[src/rtl/sio_niu_pkg.sv]
`default_nettype none
// ============================================================================
//  Module      : sio_niu_pkg
//  Description : Shared transmit-FSM state encoding, completion command codes
//                and header bit positions for the SIO-to-NIU transmit path.
//  Revision    : 1.0 - initial release
// ============================================================================
package sio_niu_pkg;

    typedef enum logic [2:0] {
        ST_IDLE = 3'd0,
        ST_HDR  = 3'd1,
        ST_D0   = 3'd2,
        ST_D1   = 3'd3,
        ST_D2   = 3'd4,
        ST_D3   = 3'd5
    } state_t;

    localparam logic [2:0] c_cmd_rd_ret = 3'b001;
    localparam logic [2:0] c_cmd_wr_ack = 3'b010;

    localparam int c_hdr_tag_lsb = 64;
    localparam int c_hdr_cmd_lsb = 80;
    localparam int c_hdr_err_bit = 83;

    localparam int c_beat_w  = 128;
    localparam int c_line_w  = 512;
    localparam int c_lane_w  = 16;
    localparam int c_num_lanes = c_beat_w / c_lane_w;

endpackage : sio_niu_pkg
`default_nettype wire

[src/rtl/sio_niu_credit_ctr.sv]
`default_nettype none
// ============================================================================
//  Module      : sio_niu_credit_ctr
//  Description : NIU inbound-queue credit counter; saturates at CREDITS and
//                latches a sticky error on a return that would overflow.
//  Revision    : 1.0 - initial release
// ============================================================================
module sio_niu_credit_ctr #(
    parameter int CREDITS = 4
) (
    input  logic       clk,
    input  logic       rst,
    input  logic       i_dec,
    input  logic       i_inc,
    output logic [3:0] o_cnt,
    output logic       o_err
);

    localparam logic [3:0] c_max = CREDITS[3:0];

    logic [3:0] cnt_q, cnt_d;
    logic       err_q, err_d;

    // A simultaneous consume and return cancel, even when the count is full.
    always_comb begin
        cnt_d = cnt_q;
        err_d = err_q;
        if (i_inc && !i_dec) begin
            if (cnt_q == c_max) begin
                err_d = 1'b1;
            end else begin
                cnt_d = cnt_q + 4'd1;
            end
        end else if (i_dec && !i_inc) begin
            if (cnt_q != 4'd0) begin
                cnt_d = cnt_q - 4'd1;
            end
        end
    end

    always_ff @(posedge clk) begin
        if (rst) begin
            cnt_q <= c_max;
            err_q <= 1'b0;
        end else begin
            cnt_q <= cnt_d;
            err_q <= err_d;
        end
    end

    assign o_cnt = cnt_q;
    assign o_err = err_q;

endmodule : sio_niu_credit_ctr
`default_nettype wire

[src/rtl/sio_to_niu_xmt.sv]
`default_nettype none
// ============================================================================
//  Module      : sio_to_niu_xmt
//  Description : Formats DMA completions (read return / write ack) into a
//                header + payload beat stream toward the NIU, credit-gated.
//                Lane parity is generated when SIO_TO_NIU_PARITY_EN is defined.
//  Revision    : 1.0 - initial release
// ============================================================================
module sio_to_niu_xmt
    import sio_niu_pkg::*;
#(
    parameter int CREDITS = 4,
    parameter int TAG_W   = 16
) (
    input  logic             iol2clk,
    input  logic             rst,
    input  logic             req_vld,
    output logic             req_rdy,
    input  logic             req_cmd,
    input  logic [TAG_W-1:0] req_tag,
    input  logic             req_err,
    input  logic [511:0]     req_data,
    output logic             sio_niu_hdr_vld,
    output logic             sio_niu_datareq,
    output logic [127:0]     sio_niu_data,
    output logic [7:0]       sio_niu_parity,
    input  logic             niu_sio_dq,
    output logic [3:0]       credit_cnt,
    output logic             credit_err
);

    state_t                state_q, state_d;
    logic                  cmd_q, cmd_d;
    logic [c_line_w-1:0]   line_q, line_d;
    logic                  hdr_vld_q, hdr_vld_d;
    logic                  datareq_q, datareq_d;
    logic [c_beat_w-1:0]   data_q, data_d;
    logic [7:0]            parity_q, parity_d;

    logic                  w_final;
    logic                  w_accept;
    logic [c_beat_w-1:0]   w_hdr;

    // The credit is consumed on the edge that launches the header, so
    // credit_cnt already reflects it while the header is on the bus and
    // a zero count blocks any further accept.
    assign w_final  = ((state_q == ST_HDR) && !cmd_q) || (state_q == ST_D3);
    assign req_rdy  = !rst && (credit_cnt != 4'd0) &&
                      ((state_q == ST_IDLE) || w_final);
    assign w_accept = req_vld && req_rdy;

    always_comb begin
        w_hdr = '0;
        w_hdr[c_hdr_tag_lsb +: TAG_W] = req_tag;
        w_hdr[c_hdr_cmd_lsb +: 3]     = req_cmd ? c_cmd_rd_ret : c_cmd_wr_ack;
        w_hdr[c_hdr_err_bit]          = req_err;
    end

    always_comb begin
        state_d   = state_q;
        cmd_d     = cmd_q;
        line_d    = line_q;
        hdr_vld_d = 1'b0;
        datareq_d = 1'b0;
        data_d    = '0;

        case (state_q)
            ST_HDR:  state_d = cmd_q ? ST_D0 : ST_IDLE;
            ST_D0:   state_d = ST_D1;
            ST_D1:   state_d = ST_D2;
            ST_D2:   state_d = ST_D3;
            ST_D3:   state_d = ST_IDLE;
            default: state_d = ST_IDLE;
        endcase

        if (w_accept) begin
            state_d = ST_HDR;
            cmd_d   = req_cmd;
            if (req_cmd) begin
                line_d = req_data;
            end
        end

        case (state_d)
            ST_HDR: begin
                hdr_vld_d = 1'b1;
                datareq_d = cmd_d;
                data_d    = w_hdr;
            end
            ST_D0:   data_d = line_q[0*c_beat_w +: c_beat_w];
            ST_D1:   data_d = line_q[1*c_beat_w +: c_beat_w];
            ST_D2:   data_d = line_q[2*c_beat_w +: c_beat_w];
            ST_D3:   data_d = line_q[3*c_beat_w +: c_beat_w];
            default: data_d = '0;
        endcase
    end

`ifdef SIO_TO_NIU_PARITY_EN
    logic [c_num_lanes-1:0] w_par;

    for (genvar i = 0; i < c_num_lanes; i++) begin : g_lane_par
        assign w_par[i] = ~(^data_d[i*c_lane_w +: c_lane_w]);
    end

    // Idle bus carries all-zero data, which would otherwise show odd parity 1s.
    assign parity_d = (state_d == ST_IDLE) ? 8'h00 : w_par;
`else
    assign parity_d = 8'h00;
`endif

    always_ff @(posedge iol2clk) begin
        if (rst) begin
            state_q   <= ST_IDLE;
            cmd_q     <= 1'b0;
            hdr_vld_q <= 1'b0;
            datareq_q <= 1'b0;
            data_q    <= '0;
            parity_q  <= 8'h00;
        end else begin
            state_q   <= state_d;
            cmd_q     <= cmd_d;
            hdr_vld_q <= hdr_vld_d;
            datareq_q <= datareq_d;
            data_q    <= data_d;
            parity_q  <= parity_d;
        end
    end

    // Line buffer is pure datapath; its content is only observed after a capture.
    always_ff @(posedge iol2clk) begin
        line_q <= line_d;
    end

    sio_niu_credit_ctr #(
        .CREDITS (CREDITS)
    ) u_credit_ctr (
        .clk   (iol2clk),
        .rst   (rst),
        .i_dec (w_accept),
        .i_inc (niu_sio_dq),
        .o_cnt (credit_cnt),
        .o_err (credit_err)
    );

    assign sio_niu_hdr_vld = hdr_vld_q;
    assign sio_niu_datareq = datareq_q;
    assign sio_niu_data    = data_q;
    assign sio_niu_parity  = parity_q;

endmodule : sio_to_niu_xmt
`default_nettype wire

[config.mk]
export PLATFORM = asap7
export DESIGN_NAME = sio_to_niu_xmt
export DESIGN_NICKNAME = d
export VERILOG_FILES = /design/src/rtl/sio_niu_pkg.sv /design/src/rtl/sio_niu_credit_ctr.sv /design/src/rtl/sio_to_niu_xmt.sv
export SDC_FILE = /design/constraint.sdc
export NUM_CORES = 1
export LEC_CHECK = 0
export BUFFER_PORTS_ARGS = -buffer_cell BUFx2_ASAP7_75t_R
export CAP_MARGIN = 20
export CORE_ASPECT_RATIO = 0.75
export CORE_MARGIN = 1
export CORE_UTILIZATION = 56
export CORNER = BC
export CTS_BUF_LIST = BUFx4_ASAP7_75t_R
export CTS_CLUSTER_SIZE = 20
export DETAILED_ROUTE_END_ITERATION = 6
export PLACE_DENSITY = 0.83
export SLEW_MARGIN = 20
export SYNTH_ARGS = -nofsm -noshare
export SYNTH_HDL_FRONTEND = slang
export SYNTH_SLANG_ARGS = --single-unit
[constraint.sdc]
# times in ps, capacitances in fF
create_clock -name iol2clk -period 300 [get_ports iol2clk]
set_input_delay 60 -clock iol2clk [delete_from_list [all_inputs] [get_ports iol2clk]]
set_output_delay 60 -clock iol2clk [all_outputs]
set_load 0.5 [all_outputs]
# After elaboration in Yosys (flattened, before gate mapping)
# Index checks and enable logic that the tools add are counted.
# Widths: inputs -> output; s select.
op_classes:
  n_addsub: 2
  eq_ne: 12
  muxes: 11
  bitwise: 1
  n_reduce_logical: 20
ops:
  columns: ["op", "count"]
  rows:
  - ["$pmux 128 s5", 1]
  - ["$mux 4", 4]
  - ["$eq 3x2->1 const B", 4]
  - ["$eq 3x3->1 const B", 4]
  - ["$pmux 3 s4", 1]
  - ["$eq 3x1->1 const B", 2]
  - ["$logic_and 1x1->1", 6]
  - ["$add 4x1->4 const B", 1]
  - ["$eq 4x3->1 const B", 1]
  - ["$logic_not 1->1", 4]
  - ["$mux 2", 2]
  - ["$reduce_and 2->1", 2]
  - ["$reduce_bool 2->1", 2]
  - ["$reduce_bool 4->1", 1]
  - ["$sub 4x1->4 const B", 1]
  - ["$logic_not 3->1", 1]
  - ["$mux 3", 1]
  - ["$reduce_and 3->1", 1]
  - ["$logic_or 1x1->1", 2]
  - ["$mux 1", 2]
  - ["$ne 2x2->1 const B", 1]
  - ["$reduce_or 2->1", 1]
  - ["$not 1->1", 1]
word_totals:
  ff_bits: 651
  out_inout_bits: 144
  word_cells: 54

# Logic depth before layout (Yosys ltp)
# Gate-level depths: netlist of the first run.
logic_depth:
  word_depth: 10
  ltp_mapped: 10
  mapped_depth_nobuf: 9

# Modules after synthesis
# Synthesis of the first run repeated with hierarchy kept, for this count alone.
hier_totals:
  cells_unflattened: 2485
  hier_area_um2: 365.827
by_module_without_submodules:
  columns: ["mod", "n_inst", "cells_each", "area_each_um2", "seq_area_each_um2"]
  rows:
  - ["sio_to_niu_xmt", 1, 2446, 360.884, 188.374]
  - ["sio_niu_credit_ctr", 1, 39, 4.943, 1.458]

# Least setup slack after synthesis of the first run
# Ideal clock, no wire load.
synth_path:
  path_type: "input -> register"
  startpoint: "in rst"
  endpoint: "reg line_q[373]"
  arrival_ps: 221.2
  path_slack_ps: 63.8
  stages: 9
  n_path_buf: 5
  path_cell_list: "BUFx2 NOR2x2 AND3x4 AND3x1 BUFx6f BUFx12f BUFx12f BUFx12f AO21x2"
synth_via:
  elab_chain_cells: 5
synth_lines:
  columns: ["item", "line_no", "source"]
  rows:
  - ["start: declaration", "sio_to_niu_xmt.sv:16", "input logic rst,"]
  - ["$logic_not 1->1", "sio_to_niu_xmt.sv:48", "assign req_rdy = !rst && (credit_cnt != 4'd0) &&"]
  - ["$logic_and 1x1->1 (2 in series)", "sio_to_niu_xmt.sv:48", null]
  - ["named net req_rdy", "sio_to_niu_xmt.sv:18", "output logic req_rdy,"]
  - ["$logic_and 1x1->1", "sio_to_niu_xmt.sv:50", "assign w_accept = req_vld && req_rdy;"]
  - ["$reduce_and 2->1 (no line)", null, null]
  - ["end signal: assignment", "sio_to_niu_xmt.sv:131", "line_q <= line_d;"]
  - ["end: declaration", "sio_to_niu_xmt.sv:34", "logic [c_line_w-1:0] line_q, line_d;"]
# The timed path passes the listed nets, and every way through them passes these cells.
# A chain may end at the register's enable or synchronous reset.

# Worst setup path in the final report of the first run
layout_path:
  startpoint: "reg state_q[0]"
  endpoint: "out req_rdy"
layout_via:
  elab_chain_cells: 5
  word_cells_on_any_way: 7
  classes_between: "2 x eq/ne; 5 x reduce/logical"
layout_lines:
  columns: ["item", "line_no", "source"]
  rows:
  - ["start: declaration", "sio_to_niu_xmt.sv:32", "state_t state_q, state_d;"]
  - ["start signal: assignment", "sio_to_niu_xmt.sv:120", "state_q <= state_d;"]
  - ["$eq 3x1->1", "sio_to_niu_xmt.sv:47", "assign w_final = ((state_q == ST_HDR) && !cmd_q) || (state_q == ST_D3);"]
  - ["$logic_and 1x1->1", "sio_to_niu_xmt.sv:47", null]
  - ["$logic_or 1x1->1", "sio_to_niu_xmt.sv:47", null]
  - ["$logic_or 1x1->1 (*)", "sio_to_niu_xmt.sv:49", "((state_q == ST_IDLE) || w_final);"]
  - ["$logic_and 1x1->1 (*)", "sio_to_niu_xmt.sv:48", null]
  - ["end: declaration", "sio_to_niu_xmt.sv:18", null]
# Every way passes the cells marked *; elsewhere a longest branch is shown, timed or not.

==> results_dict.tcl, run 1 <==
set metrics [dict create \
    status "finished, final reports clean" \
    cts_max_path_buffers 3 \
    grt-ovfl-total 0 \
    m3WireLength_mm 6.07 \
    fin_crit_sh_pct 95.9 \
    ys_types 34 \
    start_util_pct 56.5 \
    hold_path_class "primary input to register" \
    post-route-min-period_ps 288 \
    wl_per_cell_um 2.66 \
    grt_max_degree 85 \
    fillers 2032 \
    grt_pass1_vias 28844 \
    hold_viol 0 \
    rows 81 \
    grt.total_usage_pct 15.9 \
    seq_area_um2 190 \
    critical_path.cell_chain "INVx1, OA21x2, AND3x4, BUFx2" \
    ios 678 \
    skew_ps 8.08 \
    wl_mm 11.9 \
    utilization_pct 77.9 \
    nets 4723 \
    final_common_cell "BUFx2" \
    cap_violations 0 \
    cp_slowest_cell "DFFHQNx1" \
    arrival_ps 228 \
    final_layout_size_suffix_gt1_share_pct 55.3 \
    diodes 0 \
    yosysTopAreaCellShare_pct 52.4 \
    tns_ps 0 \
    insertion_delay_ps 87 \
    max_stage_delay_ps 46 \
    synth_area_leaders "DFFHQNx1 (52%), NOR2x1 (15%), AO21x1 (10%)" \
    wl_m4_mm 1.60 \
    finalSetupViolations 0 \
    initialDrtViolationCount 930 \
    ys_seq_area_share_pct 52.4 \
    cts_tree "done" \
    relSlewSlack_pct 62.1 \
    netlist_instances 2482 \
    drc_errors 0 \
    synth_area_leader_cell "DFFHQNx1" \
    die_w_um 31.4 \
    setup_ws_ps 12.2 \
    firstDrtPassIters 4 \
    gp_congestion 0.577 \
    root_buffer "BUFx4" \
    drv_slew 0 \
    cp_max_fo 8 \
    via_per_inst 7.36 \
    peakVddDrop_v 0.00753 \
    core-area_um2 641 \
    required_ps 240 \
    dp.cells 3253 \
    numCtsBuffers 102 \
    clock_sinks 651 \
    pre_cts_ws_ps 32.5 \
    dp_hpwl_mm 6.43 \
    portBuffers 669 \
    clkTransAtPathRegs_ps 14 \
    synthToLayoutAreaGrowth_pct 37.7 \
    design.die.area_um2 754 \
    max_freq_mhz 3470 \
    synth_seq_cells 651 \
    htreeDepth 3 \
    num_vias 32763 \
    worst-slew-pin-transition_ps 121 \
    multi_input_area_um2 146 \
    grt_pass1_wl_mm 15.4 \
    antenna_left 0 \
    total_power_uw 9610 \
    final_cell_mix "BUFx2 (1703), DFFHQNx1 (649), NOR2x1 (638), AO21x1 (414), INVx1 (152)" \
    worstSetupPathType "register to primary output" \
    critical_path.startpoint_type "register" \
    rsz0062_at_grt "false" \
    end_kind "primary output" \
    die_h_um 24.0 \
    instances_no_fill 4452 \
    p_leak_uw 0.304 \
    power-per-cell-area_nw_per_um2 19300 \
    m2_length_mm 3.30 \
    syn_area_per_cell_um2 0.146 \
    synth_warnings 1 \
    synth_area_um2 363 \
]
==> metal layers <==
metal / track usage [%] / up-vias / share of wire (%)
M3: 33.0 / 3439 / 51
M6: 0 / 0 / 0
M4: 5.60 / 831 / 14
M2: 32.2 / 16723 / 28
M5: 7.45 / 2 / 7.5
M1: - / 11768 / -
M7: 0 / - / 0
==> repair_timing <==
item                                    in CTS  in global routing
setup buffers                                0                  0
hold buffers                               684                350
endpoints found under the setup margin       0                  1
hold endpoints to repair                   514                199
resized for setup                            0                  2
==> worst max-delay path, delay by kind of cell, from the launching register on <==
kind                   cells  cell delay [ps]
DFF                        1               46
AOI/OAI and AO/OA          1               26
and+or+nand+nor            1               21
buffers and inverters      2               48
==> where the power goes <==
part	switching [uW]	internal, uW	total [uW]
sequential	593	4490	5080
clock	1250	1190	2440
combinational	841	1250	2090
total	2680	6930	9610
==> registers in the layout, indices dropped and copies added (netlist names) <==
name	count
sio_niu_hdr_vld	1
line_q	512
state_q	3
cmd_q	1
u_credit_ctr.o_err	1
u_credit_ctr.o_cnt	4
sio_niu_datareq	1
sio_niu_data	128
==> Yosys cell counts <==
| cell type | instances |
|---|---|
| AO21x1 | 415 |
| OR3x1 | 8 |
| AND3x4 | 1 |
| TIELOx1 | 1 |
| INVx2 | 1 |
| AND3x1 | 3 |
| AO31x2 | 1 |
| NAND2x1 | 16 |
| AO32x1 | 1 |
| OR3x2 | 1 |
| XNOR2x2 | 2 |
| INVx1 | 152 |
| NAND3x1 | 1 |
| OR2x2 | 3 |
| NOR2x1 | 638 |
| NAND3x2 | 1 |
| OAI21x1 | 2 |
| NOR2x2 | 1 |
| FAx1 | 1 |
| OA21x2 | 115 |
| DFFHQNx1 | 651 |
| AO21x2 | 100 |
| BUFx6f | 25 |
| AND2x2 | 3 |
| OAI22x1 | 2 |
| AOI21x1 | 7 |
| OA211x2 | 21 |
| BUFx4f | 21 |
| OA222x2 | 117 |
| BUFx3 | 39 |
| AND4x1 | 2 |
| BUFx12f | 13 |
| BUFx2 | 99 |
| OA22x2 | 18 |
==> path summary, 6_finish.rpt <==
path	depth (start not counted)	slack, ps	end	start
setup / recovery	4	12	req_rdy	state_q[0]
hold / removal	3	7	line_q[472]	req_data[472]
setup reg to reg	7	18	line_q[404]	state_q[0]
hold reg to reg	1	38	u_credit_ctr.o_err	u_credit_ctr.o_err
==> stage by stage <==
| stage | area, um^2 | hold WS, ps |
|---|---|---|
| global route | 499 | -0.461 |
| floorplan | 363 | 35.3 |
| CTS | 474 | -12.0 |
| global placement | 408 | 36.7 |
| detailed placement | 408 | 37.3 |
| finish | 499 | 6.69 |
==> logic make-up after synthesis <==
kind of cell	count (synthesis)	share of synthesized area [%]
compound gates	799	23.6
xor+xnor	2	0.0885
flops	651	52.4
buf+inv	350	7.40
fa+ha+maj	1	0.0563
simple gates	678	16.5
other cells	1	0.0121
==> cell type report <==
type                    count  share of cell area [%]
tie cells                   8                  0.0701
clock buffers             149                    3.05
clock inverters            16                   0.207
well taps                 203                    1.19
flip-flops and latches    651                    38.0
multi-input cells        1480                    29.2
repair buffers           1792                    26.9
inverters                 153                    1.34
No activity file was read; power rests on OpenSTA's default activity.
==> inputs of run 2 (changes only) <==
--- a/config.mk
+++ b/config.mk
@@ -5,16 +5,16 @@
 export SDC_FILE = /design/constraint.sdc
 export NUM_CORES = 1
 export LEC_CHECK = 0
-export BUFFER_PORTS_ARGS = -buffer_cell BUFx2_ASAP7_75t_R
 export CAP_MARGIN = 20
 export CORE_ASPECT_RATIO = 0.75
 export CORE_MARGIN = 1
-export CORE_UTILIZATION = 56
+export CORE_UTILIZATION = 60
 export CORNER = BC
 export CTS_BUF_LIST = BUFx4_ASAP7_75t_R
 export CTS_CLUSTER_SIZE = 20
 export DETAILED_ROUTE_END_ITERATION = 6
-export PLACE_DENSITY = 0.83
+export DONT_BUFFER_PORTS = 1
+export PLACE_DENSITY = 0.78
 export SLEW_MARGIN = 20
 export SYNTH_ARGS = -nofsm -noshare
 export SYNTH_HDL_FRONTEND = slang
==> run 2 against run 1 <==
First-iteration DRC count shrank 3.9%. Worst hold slack lost 5.8 ps. Combinational power grew 23%. Global-route usage shrank 1.1 points. Flip-flop and latch count is the same. Critical endpoint is now line_q[490]. Die area shrank 6.2%. Largest power group unchanged. Core utilization shrank 0.47 points. Maximum frequency shrank 1.5%.
==> results_dict.tcl, run 2 (synthesized netlist as in run 1, its figures left out) <==
set metrics [dict create \
    hold_viol 0 \
    grt_max_degree 84 \
    fin_crit_sh_pct 97.4 \
    cap_violations 0 \
    wl_per_cell_um 2.78 \
    peakVddDrop_v 0.00716 \
    clock_sinks 651 \
    grt_pass1_vias 23868 \
    p_leak_uw 0.277 \
    relSlewSlack_pct 51.5 \
    largest_register "line_q" \
    die_w_um 30.4 \
    end_kind "register" \
    wl_mm 10.9 \
    max_freq_mhz 3420 \
    htreeDepth 3 \
    cts_tree "done" \
    grt_pass1_wl_mm 13.2 \
    drc_errors 0 \
    grt-ovfl-total 0 \
    arrival_ps 367 \
    intPower_uw 7310 \
    clkTransAtPathRegs_ps 16 \
    root_buffer "BUFx4" \
    drv_slew 0 \
    num_vias 29714 \
    status "finished, final reports clean" \
    final_layout_size_suffix_gt1_share_pct 49.1 \
    final_common_cell "BUFx2" \
    r2r_setup_slack_ps 8 \
    power.share.clock_pct 24.0 \
    required_ps 375 \
    antenna_left 0 \
    finalSetupViolations 0 \
    cts_max_path_buffers 3 \
    numCtsBuffers 103 \
    rows 78 \
    post-route-min-period_ps 292 \
    largest_reg_flops 512 \
    combPwrFrac_pct 25.6 \
    fillers 1890 \
    nets 4208 \
    rsz0062_at_grt "false" \
    cp_max_fo 67 \
    start_util_pct 60.7 \
    hold_path_class "primary input to register" \
    instances_no_fill 3930 \
    stdcell_area_um2 462 \
    portBuffers 0 \
    tns_ps 0 \
    p_sw_uw 2760 \
    core-area_um2 597 \
    design.die.area_um2 708 \
    ios 678 \
    power_frac_seq_pct 50.4 \
    skew_ps 9.33 \
    die_h_um 23.3 \
    diodes 0 \
    power-per-cell-area_nw_per_um2 21800 \
    insertion_delay_ps 85 \
    via_per_inst 7.56 \
    firstDrtPassIters 4 \
    synthToLayoutAreaGrowth_pct 27.5 \
    setup_ws_ps 7.80 \
    dp_hpwl_mm 5.95 \
    initialDrtViolationCount 894 \
    timing.hold.ws_ps 0.846 \
    pre_cts_ws_ps 34.6 \
    critical_path.startpoint_type "register" \
    worstSetupPathType "register to register" \
    worst-slew-pin-transition_ps 155 \
    grt.total_usage_pct 14.8 \
    gp_congestion 0.599 \
    dp.cells 2561 \
    switching_share_pct 27.4 \
    placed_area_um2 358 \
    final_cell_mix "BUFx2 (1203), DFFHQNx1 (649), NOR2x1 (638), AO21x1 (414), INVx1 (152)" \
]
[run 2: cell types whose count changed in the layout (fill, tap and decap cells not counted)]
| cell | previous run | this run |
|---|---|---|
| INVx2 | 13 | 12 |
| OR3x2 | 5 | 4 |
| OR3x4 | 0 | 1 |
| BUFx3 | 54 | 37 |
| BUFx6f | 34 | 33 |
| INVx5 | 0 | 1 |
| BUFx4 | 149 | 150 |
| BUFx24 | 1 | 3 |
| BUFx2 | 1703 | 1203 |
[run 2: worst paths after layout]
| check | startpoint | endpoint | cells past startpoint |
|---|---|---|---|
| max | u_credit_ctr.o_cnt[1] | line_q[490] | 8 |
| min | req_data[373] | line_q[373] | 3 |
| max reg2reg | u_credit_ctr.o_cnt[1] | line_q[490] | 8 |
| min reg2reg | line_q[111] | sio_niu_data[111] | 2 |
[run 2: worst max-delay path, cell delays in order (launching register included)]
cell	delay [ps]
DFFHQNx2	51
AND4x1	35
NOR2x2	15
AND3x4	24
AND3x4	32
BUFx24	31
NOR2x1	21
AO21x1	16
BUFx2	15
[run 2: repair_timing]
action | CTS | global route
hold buffers | 547 | 656
hold endpoints to repair | 539 | 531
setup buffers | 0 | 0
endpoints found under the setup margin | 0 | 8
resized for setup | 0 | 2
[run 2: per-stage QoR]
step	util, %	power (uW)
floorplan	-	6500
global placement	60.0	6580
detailed placement	60.0	6610
CTS	69.4	9360
global route	77.4	10300
finish	77.4	10100
[run 2: area by class of cell]
class / instances / area, um^2 / share of cell area (%)
well taps: 196 / 5.72 / 1.24
multi-input cells: 1480 / 146 / 31.6
tie cells: 8 / 0.350 / 0.0757
clock buffers: 150 / 15.3 / 3.31
flip-flops and latches: 651 / 190 / 41.1
repair buffers: 1276 / 97.1 / 21.0
clock inverters: 16 / 1.08 / 0.233
inverters: 153 / 6.71 / 1.45
[run 2: routing by layer]
metal  GRT usage [%]  vias to the layer above  wire (um)
M7                 0                        -          5
M2              30.2                    15016       3070
M5              8.11                       20        820
M4              7.89                      800       1710
M6                 0                        4         16
M3              27.5                     3136       5280
M1                 -                    10738          -
[run 2: power groups by stage]
| stage | registers, uW | logic (uW) | clock network [uW] |
|---|---|---|---|
| 6_report | 5070 | 2580 | 2420 |
| 5_1_grt | 5100 | 2660 | 2500 |
| 4_1_cts | 5020 | 1980 | 2360 |
| 3_5_place_dp | 5120 | 1500 | 0 |
| 3_3_place_gp | 5110 | 1470 | 0 |
| 2_1_floorplan | 5060 | 1450 | 0 |
==> inputs of run 3 (changes only) <==
--- a/config.mk
+++ b/config.mk
@@ -10,7 +10,7 @@
 export CORE_MARGIN = 1
 export CORE_UTILIZATION = 60
 export CORNER = BC
-export CTS_BUF_LIST = BUFx4_ASAP7_75t_R
+export CTS_BUF_LIST = BUFx16f_ASAP7_75t_R
 export CTS_CLUSTER_SIZE = 20
 export DETAILED_ROUTE_END_ITERATION = 6
 export DONT_BUFFER_PORTS = 1
==> run 3 against run 2 <==
The flow now finishes with violations (setup timing). Sequential share of layout area rose by 5.4 points. Critical path type unchanged. Final cell count shrank 21%. Register-to-register slack worse by 13 ps. Worst hold slack improved by 7.2 ps. Clock-buffer cell count fell by 111. Largest cell class unchanged. Largest power group unchanged. Sequential power about the same. Worst setup slack worse by 13 ps.
==> results_dict.tcl, run 3 (synthesized netlist as in run 1, its figures left out) <==
set metrics [dict create \
    status "finished with violations" \
    violations "setup timing" \
    wl_per_cell_um 2.76 \
    finalSetupViolations 8 \
    portBuffers 0 \
    largest_reg_flops 512 \
    p_leak_uw 0.249 \
    wl_mm 8.61 \
    power-per-cell-area_nw_per_um2 22100 \
    cts_max_path_buffers 3 \
    start_util_pct 60.7 \
    worst-slew-pin-transition_ps 179 \
    switching_share_pct 25.8 \
    design.die.area_um2 708 \
    end_kind "register" \
    p_sw_uw 2340 \
    cts_setup_buffers 0 \
    core-area_um2 597 \
    setup_ws_ps -4.86 \
    gp_congestion 0.599 \
    critical_path.startpoint_type "register" \
    rows 78 \
    timing.hold.ws_ps 8.01 \
    nets 3458 \
    via_per_inst 7.90 \
    dp_hpwl_mm 5.95 \
    required_ps 350 \
    seq_area_um2 190 \
    relSlewSlack_pct 43.9 \
    ios 678 \
    skew_ps 8.77 \
    tns_ps -19.4 \
    synthToLayoutAreaGrowth_pct 12.7 \
    max_freq_mhz 3280 \
    antenna_left 0 \
    hold_viol 0 \
    final_common_cell "DFFHQNx1" \
    cap_violations 0 \
    grt.total_usage_pct 14.2 \
    diodes 0 \
    insertion_delay_ps 64 \
    power_frac_seq_pct 55.7 \
    fillers 2445 \
    drc_errors 0 \
    fin_crit_sh_pct 102 \
    htreeDepth 2 \
    final_cell_mix "DFFHQNx1 (651), NOR2x1 (638), BUFx2 (518), AO21x1 (414), INVx1 (152)" \
    cp_max_fo 83 \
    power.share.clock_pct 25.6 \
    die_h_um 23.3 \
    grt-ovfl-total 0 \
    clock_sinks 651 \
    arrival_ps 355 \
    multi_input_area_um2 146 \
    initialDrtViolationCount 640 \
    peakVddDrop_v 0.00805 \
    grt_pass1_vias 23306 \
    num_vias 24653 \
    die_w_um 30.4 \
    worstSetupPathType "register to register" \
    post-route-min-period_ps 305 \
    hold_path_class "primary input to register" \
    root_buffer "BUFx16f" \
    cts_tree "done" \
    final_layout_size_suffix_gt1_share_pct 35.0 \
    intPower_uw 6710 \
    drv_slew 0 \
    numCtsBuffers 38 \
    firstDrtPassIters 4 \
    grt_max_degree 84 \
    largest_register "line_q" \
    grt_pass1_wl_mm 12.8 \
    combPwrFrac_pct 18.8 \
    clkTransAtPathRegs_ps 15 \
    rsz0062_at_grt "false" \
]
run 3: changes by cell type in the layout (fill, tap and decap cells not counted):
cell,before,now
BUFx2,1203,518
BUFx4,150,0
BUFx16f,0,39
INVx2,12,2
INVx4,3,0
DFFHQNx1,649,651
DFFHQNx2,2,0
INVx3,1,0
INVx5,1,0
INVx6,0,1
INVx8,0,1
run 3: path summary, 6_finish.rpt:
kind / from / end / slack [ps] / depth (start not counted)
worst max-delay path: u_credit_ctr.o_cnt[0] / line_q[40] / -5 / 7
worst min-delay path: req_data[362] / line_q[362] / 8 / 2
worst max register to register: u_credit_ctr.o_cnt[0] / line_q[40] / -5 / 7
worst min register to register: u_credit_ctr.o_err / u_credit_ctr.o_err / 37 / 1
run 3: worst max-delay path, cell delays in order (launching register included):
cell	delay, ps
DFFHQNx1	51
AND4x1	36
NOR2x2	15
AND3x4	24
AND3x4	35
BUFx24	31
NOR2x1	21
AO21x1	16
run 3: through the flow:
stage	setup slack, ps	total power, uW	utilization, %	cells	instance area [um^2]
CTS	36.2	9020	68.4	3121	409
floorplan	63.8	6500	-	2489	363
global placement	35.7	6580	60.0	2561	358
finish	-4.86	9050	68.4	3121	409
global route	10.5	9240	68.4	3121	409
detailed placement	34.6	6610	60.0	2561	358
run 3: layout make-up:
type                    count  share of cell area [%]
multi-input cells        1480                    35.7
flip-flops and latches    651                    46.5
clock buffers              39                    3.06
clock inverters             3                  0.0785
repair buffers            591                    11.5
well taps                 196                    1.40
inverters                 153                    1.64
tie cells                   8                  0.0856
run 3: timing repair:
action,4_1_cts,5_1_grt
hold endpoints to repair,516,0
setup endpoints to repair,0,0
resized for setup,0,0
hold buffers,518,0
run 3: per-layer routing:
metal / vias up / GRT usage, % / wire, um
M6: 0 / 0 / 0
M4: 592 / 5.92 / 1290
M1: 9180 / - / -
M2: 12697 / 30.5 / 2760
M3: 2180 / 27.9 / 3910
M5: 4 / 5.51 / 641
M7: - / 0 / 0
run 3: power groups by stage:
stage	Clock (uW)	Combinational (uW)	Sequential, uW
floorplan	0	1450	5060
global placement	0	1470	5110
detailed placement	0	1500	5120
CTS	2310	1680	5030
global route	2400	1770	5070
finish	2310	1700	5040
